--- config.mk ---
export PLATFORM = asap7
export DESIGN_NAME = obi_copy_engine_flat
export DESIGN_NICKNAME = d
export VERILOG_FILES = /design/src/rtl/obi_copy_pkg.sv /design/src/rtl/obi_copy_engine_if.sv /design/src/rtl/obi_copy_engine.sv /design/src/flat_wrapper.sv
export SDC_FILE = /design/constraint.sdc
export NUM_CORES = 1
export LEC_CHECK = 0
export BUFFER_PORTS_ARGS = -buffer_cell BUFx2_ASAP7_75t_R
export CAP_MARGIN = 5
export CORE_ASPECT_RATIO = 0.8
export CORE_MARGIN = 1
export CORE_UTILIZATION = 55
export CORNER = TC
export DETAILED_ROUTE_END_ITERATION = 8
export GPL_TIMING_DRIVEN = 0
export PLACE_DENSITY = 0.8
export SYNTH_ARGS = -nofsm -noshare
export SYNTH_HDL_FRONTEND = slang
export SYNTH_SLANG_ARGS = --single-unit
--- constraint.sdc ---
# times in ps, capacitances in fF
create_clock -name clk_i -period 710 [get_ports clk_i]
set_clock_uncertainty 15 [all_clocks]
set_input_delay 142 -clock clk_i [delete_from_list [all_inputs] [get_ports clk_i]]
set_output_delay 142 -clock clk_i [all_outputs]
set_load 0.5 [all_outputs]
--- src/rtl/obi_copy_pkg.sv ---
// Shared definitions for the OBI block-copy engine.
//   obi_copy_state_e : controller state encoding
//   OBI_BE_WORD      : byte enable used for every (full-word) access
//   WORD_BYTES       : address step between consecutive words
package obi_copy_pkg;

  typedef enum logic [2:0] {
    IDLE,
    RD_REQ,
    RD_RSP,
    WR_REQ,
    WR_RSP,
    DONE
  } obi_copy_state_e;

  localparam logic [3:0] OBI_BE_WORD = 4'hF;
  localparam int         WORD_BYTES  = 4;

endpackage

--- src/rtl/obi_copy_engine_if.sv ---
// OBI bus bundle between the copy engine (master) and the crossbar (slave).
//   req/addr/we/be/wdata : request channel, driven by the manager
//   gnt                  : request accepted by the fabric
//   rvalid/rdata/err     : response channel; err is only meaningful with rvalid
interface obi_copy_engine_if;

  logic        req;
  logic        gnt;
  logic [31:0] addr;
  logic        we;
  logic [3:0]  be;
  logic [31:0] wdata;
  logic        rvalid;
  logic [31:0] rdata;
  logic        err;

  modport master (
    output req, addr, we, be, wdata,
    input  gnt, rvalid, rdata, err
  );

  modport slave (
    input  req, addr, we, be, wdata,
    output gnt, rvalid, rdata, err
  );

endinterface

--- src/rtl/obi_copy_engine.sv ---
// Single-channel OBI manager that copies len_i 32-bit words from src_addr_i
// to dst_addr_i, one outstanding transaction at a time, read then write per
// word.
//   clk_i, rst_i      : clock, synchronous active-high reset
//   start_i           : start request, only looked at while idle
//   src_addr_i        : source byte address (low two bits ignored)
//   dst_addr_i        : destination byte address (low two bits ignored)
//   len_i             : number of words; zero completes with no bus traffic
//   busy_o            : transfer in progress
//   done_o            : one-cycle pulse at completion or abort
//   error_o           : sticky error flag, cleared by the next accepted start
//   obi               : OBI manager port
module obi_copy_engine
  import obi_copy_pkg::*;
#(
  parameter int LEN_WIDTH     = 10,
  parameter bit OBI_ERR_ABORT = 1'b1
) (
  input  logic                 clk_i,
  input  logic                 rst_i,
  input  logic                 start_i,
  input  logic [31:0]          src_addr_i,
  input  logic [31:0]          dst_addr_i,
  input  logic [LEN_WIDTH-1:0] len_i,
  output logic                 busy_o,
  output logic                 done_o,
  output logic                 error_o,
  obi_copy_engine_if.master    obi
);

  localparam logic [31:0] ADDR_MASK = 32'hFFFF_FFFC;

  obi_copy_state_e      state_q;
  logic [31:0]          src_q;
  logic [31:0]          dst_q;
  logic [LEN_WIDTH-1:0] rem_q;
  logic                 req_q;
  logic                 we_q;
  logic [31:0]          addr_q;
  logic [31:0]          wdata_q;
  logic                 busy_q;
  logic                 done_q;
  logic                 error_q;

  logic                 rd_fire;
  logic                 wr_fire;
  logic                 rsp_abort;
  logic [31:0]          src_nxt;
  logic [31:0]          dst_nxt;

  // A response counts either in the *_RSP state or together with the grant
  // (zero-latency responders); a lone rvalid anywhere else is ignored.
  assign rd_fire   = obi.rvalid && ((state_q == RD_REQ && obi.gnt) || state_q == RD_RSP);
  assign wr_fire   = obi.rvalid && ((state_q == WR_REQ && obi.gnt) || state_q == WR_RSP);
  assign rsp_abort = obi.err && OBI_ERR_ABORT;

  // Address arithmetic wraps modulo 2^32.
  assign src_nxt = src_q + 32'(WORD_BYTES);
  assign dst_nxt = dst_q + 32'(WORD_BYTES);

  always_ff @(posedge clk_i) begin
    if (rst_i) begin
      state_q <= IDLE;
      src_q   <= '0;
      dst_q   <= '0;
      rem_q   <= '0;
      req_q   <= 1'b0;
      we_q    <= 1'b0;
      addr_q  <= '0;
      wdata_q <= '0;
      busy_q  <= 1'b0;
      done_q  <= 1'b0;
      error_q <= 1'b0;
    end else begin
      done_q <= 1'b0;
      unique case (state_q)
        IDLE: begin
          if (start_i) begin
            error_q <= 1'b0;
            if (len_i != '0) begin
              src_q   <= src_addr_i & ADDR_MASK;
              dst_q   <= dst_addr_i & ADDR_MASK;
              rem_q   <= len_i;
              addr_q  <= src_addr_i & ADDR_MASK;
              req_q   <= 1'b1;
              we_q    <= 1'b0;
              busy_q  <= 1'b1;
              state_q <= RD_REQ;
            end else begin
              done_q  <= 1'b1;
              state_q <= DONE;
            end
          end
        end

        RD_REQ, RD_RSP: begin
          if (rd_fire) begin
            wdata_q <= obi.rdata;
            if (obi.err) error_q <= 1'b1;
            if (rsp_abort) begin
              req_q   <= 1'b0;
              we_q    <= 1'b0;
              busy_q  <= 1'b0;
              done_q  <= 1'b1;
              state_q <= DONE;
            end else begin
              // Errored data is still written when aborting is disabled.
              req_q   <= 1'b1;
              we_q    <= 1'b1;
              addr_q  <= dst_q;
              state_q <= WR_REQ;
            end
          end else if (state_q == RD_REQ && obi.gnt) begin
            req_q   <= 1'b0;
            state_q <= RD_RSP;
          end
        end

        WR_REQ, WR_RSP: begin
          if (wr_fire) begin
            if (obi.err) error_q <= 1'b1;
            src_q <= src_nxt;
            dst_q <= dst_nxt;
            rem_q <= rem_q - LEN_WIDTH'(1);
            if (rsp_abort || rem_q == LEN_WIDTH'(1)) begin
              req_q   <= 1'b0;
              we_q    <= 1'b0;
              busy_q  <= 1'b0;
              done_q  <= 1'b1;
              state_q <= DONE;
            end else begin
              req_q   <= 1'b1;
              we_q    <= 1'b0;
              addr_q  <= src_nxt;
              state_q <= RD_REQ;
            end
          end else if (state_q == WR_REQ && obi.gnt) begin
            req_q   <= 1'b0;
            state_q <= WR_RSP;
          end
        end

        DONE: begin
          state_q <= IDLE;
        end

        default: begin
          state_q <= IDLE;
        end
      endcase
    end
  end

  assign busy_o    = busy_q;
  assign done_o    = done_q;
  assign error_o   = error_q;
  assign obi.req   = req_q;
  assign obi.we    = we_q;
  assign obi.addr  = addr_q;
  assign obi.wdata = wdata_q;
  assign obi.be    = OBI_BE_WORD;

endmodule
--- src/flat_wrapper.sv ---
// flat-port wrapper written by rule: the top's interface ports become plain ports
module obi_copy_engine_flat import obi_copy_pkg::*;
#(
  parameter int LEN_WIDTH     = 10,
  parameter bit OBI_ERR_ABORT = 1'b1
)
  (clk_i, rst_i, start_i, src_addr_i, dst_addr_i, len_i, busy_o, done_o, error_o, obi_req, obi_addr, obi_we, obi_be, obi_wdata, obi_gnt, obi_rvalid, obi_rdata, obi_err);
  obi_copy_engine_if obi_i ();
  input  logic clk_i;
  input  logic rst_i;
  input  logic start_i;
  input  logic [31:0] src_addr_i;
  input  logic [31:0] dst_addr_i;
  input  logic [LEN_WIDTH-1:0] len_i;
  output logic busy_o;
  output logic done_o;
  output logic error_o;
  output wire logic [$bits(obi_i.req)-1:0] obi_req;
  output wire logic [$bits(obi_i.addr)-1:0] obi_addr;
  output wire logic [$bits(obi_i.we)-1:0] obi_we;
  output wire logic [$bits(obi_i.be)-1:0] obi_be;
  output wire logic [$bits(obi_i.wdata)-1:0] obi_wdata;
  input wire logic [$bits(obi_i.gnt)-1:0] obi_gnt;
  input wire logic [$bits(obi_i.rvalid)-1:0] obi_rvalid;
  input wire logic [$bits(obi_i.rdata)-1:0] obi_rdata;
  input wire logic [$bits(obi_i.err)-1:0] obi_err;
  assign obi_req = obi_i.req;
  assign obi_addr = obi_i.addr;
  assign obi_we = obi_i.we;
  assign obi_be = obi_i.be;
  assign obi_wdata = obi_i.wdata;
  assign obi_i.gnt = obi_gnt;
  assign obi_i.rvalid = obi_rvalid;
  assign obi_i.rdata = obi_rdata;
  assign obi_i.err = obi_err;
  obi_copy_engine #(.LEN_WIDTH(LEN_WIDTH), .OBI_ERR_ABORT(OBI_ERR_ABORT)) u_core (.clk_i(clk_i), .rst_i(rst_i), .start_i(start_i), .src_addr_i(src_addr_i), .dst_addr_i(dst_addr_i), .len_i(len_i), .busy_o(busy_o), .done_o(done_o), .error_o(error_o), .obi(obi_i));
endmodule
==> flow_summary.yaml <==
drt:
  drc: 0
  vias: 10900
  wl_m2_um: 1150
  drt_first_iter_violations: 293
  finalWirelength_um: 3640
  vias_per_cell: 8.20
  routedWlPerCell_um: 2.73
  wl_m3_um: 1640
  ant_nets: 0
  detail_route.first_pass.iterations: 4
  route.m4.wl_um: 690
yosys:
  synth_ff_type: "DFFHQNx1"
  yosysSeqAreaShare_pct: 33.3
  synth.avg_cell_area_um2: 0.121
  synth_most_common_cell: "DFFHQNx1"
  yosys-top-cells-count: "DFFHQNx1 (141), INVx1 (127), NAND2x1 (91), OA211x2 (89), AO21x1 (84)"
  synth.top_cells.by_area: "DFFHQNx1 (33%), OA211x2 (8.4%), NAND2x1 (6.4%)"
  synth_top_area_cell: "DFFHQNx1"
  ys_async_sr_fraction_pct: 0
  syn_area_um2: 124
  synth_cells: 1025
  yosysWarningCount: 1
  yosysTopAreaCellShare_pct: 33.3
  ys_ff_latch: 141
  ys_types: 41
power:
  vdd_drop_max_mv: 5.95
  p_leak_nw: 130
  powerDensity_nw_per_um2: 11000
clock_tree:
  cts_sinks: 141
  cts.clk_slew.worst_paths_ps: 16
  postCtsSetupBuffers: 0
  h-tree-depth: 4
  cts_tree: "done"
  clock_latency_ps: 89
  root_buffer: "BUFx4"
  hold_buffers: 0
  numCtsBuffers: 17
  clockBufferDepth: 2
  post_cts_resized: 0
finish:
  stdcell_count: 1332
  fin_util_pct: 66.4
  final_nets: 1333
  antenna_cells: 0
  area_growth_pct: 18.7
  postLayoutCellArea_um2: 147
  drive_above_1_share_pct: 39.0
  fillCellCount: 1227
placed_design:
  dp.cells: 1300
  dp_hpwl_um: 2730
  port_buffers: 174
  dpl-instance-area_um2: 139
  gp_congestion: 0.633
critical_path:
  startpoint_type: "flip-flop"
  critPathSlowestCell: "DFFHQNx1"
  cp-end-kind: "flip-flop"
  critPathKind: "flip-flop to flip-flop"
  path_cells: "BUFx3, NOR2x1, AND2x2, OA211x2, OR4x2, BUFx3, INVx4, BUFx2, OA211x2"
  arrival_ps: 460
  worst_ep_required_time_ps: 768
  cp_max_fo: 10
  slowest_delay_ps: 63
floorplan:
  die_h_um: 15.4
  core_um2: 221
  initial_core_util_pct: 56.0
  dieArea_um2: 289
  io_pins: 185
  rows: 49
  die_width_um: 18.8
timing:
  hold_viol: 0
  rsz0062_at_grt: "false"
  max_freq_mhz: 2490
  tightest_slew_ps: 78.2
  setup-tns-final_ps: 0
  maxSlewViolCount: 0
  min_period_ps: 401
  hold_ws_ps: 44.8
  final.period_utilization_pct: 56.5
  slew_headroom_pct: 75.6
  setup_viol: 0
job:
  maxCapViolCount: 0
global_route:
  grt_overflow: 0
  grt_max_degree: 17
  grt_pass1_vias: 9973
  track_usage_pct: 15.1
  grt_pass1_wl_um: 5400
min_path:
  hold_path.class: "flip-flop to flip-flop"
run_status:
  status: "finished, final reports clean"
==> flip-flops by register name (all words and copies together) (netlist names) <==
| signal | count |
|---|---|
| u_core.dst_q | 30 |
| u_core.obi.req | 1 |
| u_core.rem_q | 10 |
| u_core.error_o | 1 |
| u_core.src_q | 30 |
| u_core.obi.addr | 31 |
| u_core.busy_o | 1 |
| u_core.done_o | 1 |
| u_core.obi.we | 1 |
| u_core.obi.wdata | 32 |
| u_core.state_q | 3 |
==> worst max-delay path: cells and delay by family (launching register included) <==
family | cells | cell delay, ps
compound gates | 2 | 71
simple gates | 3 | 119
flops | 1 | 63
buf+inv | 4 | 116
==> kinds of logic after synthesis <==
group | Yosys count | synth area share (%)
AO/OA/AOI/OAI | 336 | 31.2
XOR/XNOR | 10 | 1.31
buffers and inverters | 216 | 10.3
flip-flops | 141 | 33.3
other | 1 | 0.0354
AND/OR/NAND/NOR | 321 | 23.9
==> worst paths after layout <==
check                          from             endpoint  slack (ps)  depth (start not counted)
setup reg to reg  u_core.state_q[0]  u_core.obi.addr[13]         309                          9
hold reg to reg      u_core.obi.req       u_core.obi.req          45                          1
setup / recovery  u_core.state_q[0]  u_core.obi.addr[13]         309                          9
hold / removal       u_core.obi.req       u_core.obi.req          45                          1
==> routing by layer <==
metal | track usage, % | share of wire, %
M4 | 8.28 | 19
M5 | 4.05 | 4.0
M2 | 33.4 | 32
M6 | 0 | 0.19
M7 | 0 | 0
M3 | 28.4 | 45
==> stage by stage <==
| step | power, mW | setup WS (ps) |
|---|---|---|
| 2_1_floorplan | 1.12 | 287 |
| 3_3_place_gp | 1.29 | 255 |
| 3_5_place_dp | 1.30 | 256 |
| 4_1_cts | 1.60 | 315 |
| 5_1_grt | 1.65 | 304 |
| 6_report | 1.61 | 309 |
==> layout make-up <==
type	instances	area, um^2	share of cell area, %
Buffer	88	7.04	4.80
Clock buffer	25	6.27	4.27
Clock inverter	7	1.20	0.815
Inverter	128	5.64	3.85
Multi-Input combinational cell	667	69.7	47.5
Sequential cell	141	41.1	28.0
Tap cell	98	2.86	1.95
Tie cell	4	0.175	0.119
Timing Repair Buffer	174	12.7	8.65
==> where the power goes <==
| part | internal (mW) | total, mW | switching (mW) |
|---|---|---|---|
| Clock | 0.196 | 0.306 | 0.110 |
| Combinational | 0.379 | 0.829 | 0.450 |
| Sequential | 0.399 | 0.479 | 0.0796 |
==> layout by cell type, fill, tap and decap left out, types with 3 or more instances in the layout <==
cell type / Yosys / layout
OAI22x1: 5 / 5
OR2x2: 14 / 14
AND3x1: 41 / 41
BUFx24: 0 / 6
TIEHIx1: 1 / 4
XNOR2x2: 4 / 4
OA21x2: 37 / 37
XOR2x2: 5 / 5
OR5x1: 5 / 5
AO221x1: 11 / 11
BUFx3: 6 / 6
OR4x2: 6 / 6
NOR2x1: 30 / 30
AOI21x1: 27 / 27
BUFx2: 75 / 250
AO32x1: 27 / 27
AO21x1: 84 / 84
AND2x2: 24 / 24
OA211x2: 89 / 89
INVx1: 127 / 127
INVx6: 0 / 3
OR4x1: 33 / 33
OAI21x1: 27 / 27
AOI221x1: 8 / 8
AOI211x1: 14 / 14
AND4x1: 16 / 16
OR3x1: 54 / 54
BUFx6f: 4 / 4
NAND2x1: 91 / 91
BUFx10: 0 / 17
DFFHQNx1: 141 / 141
NOR3x1: 4 / 4
Power figures use the tool's default switching activity.
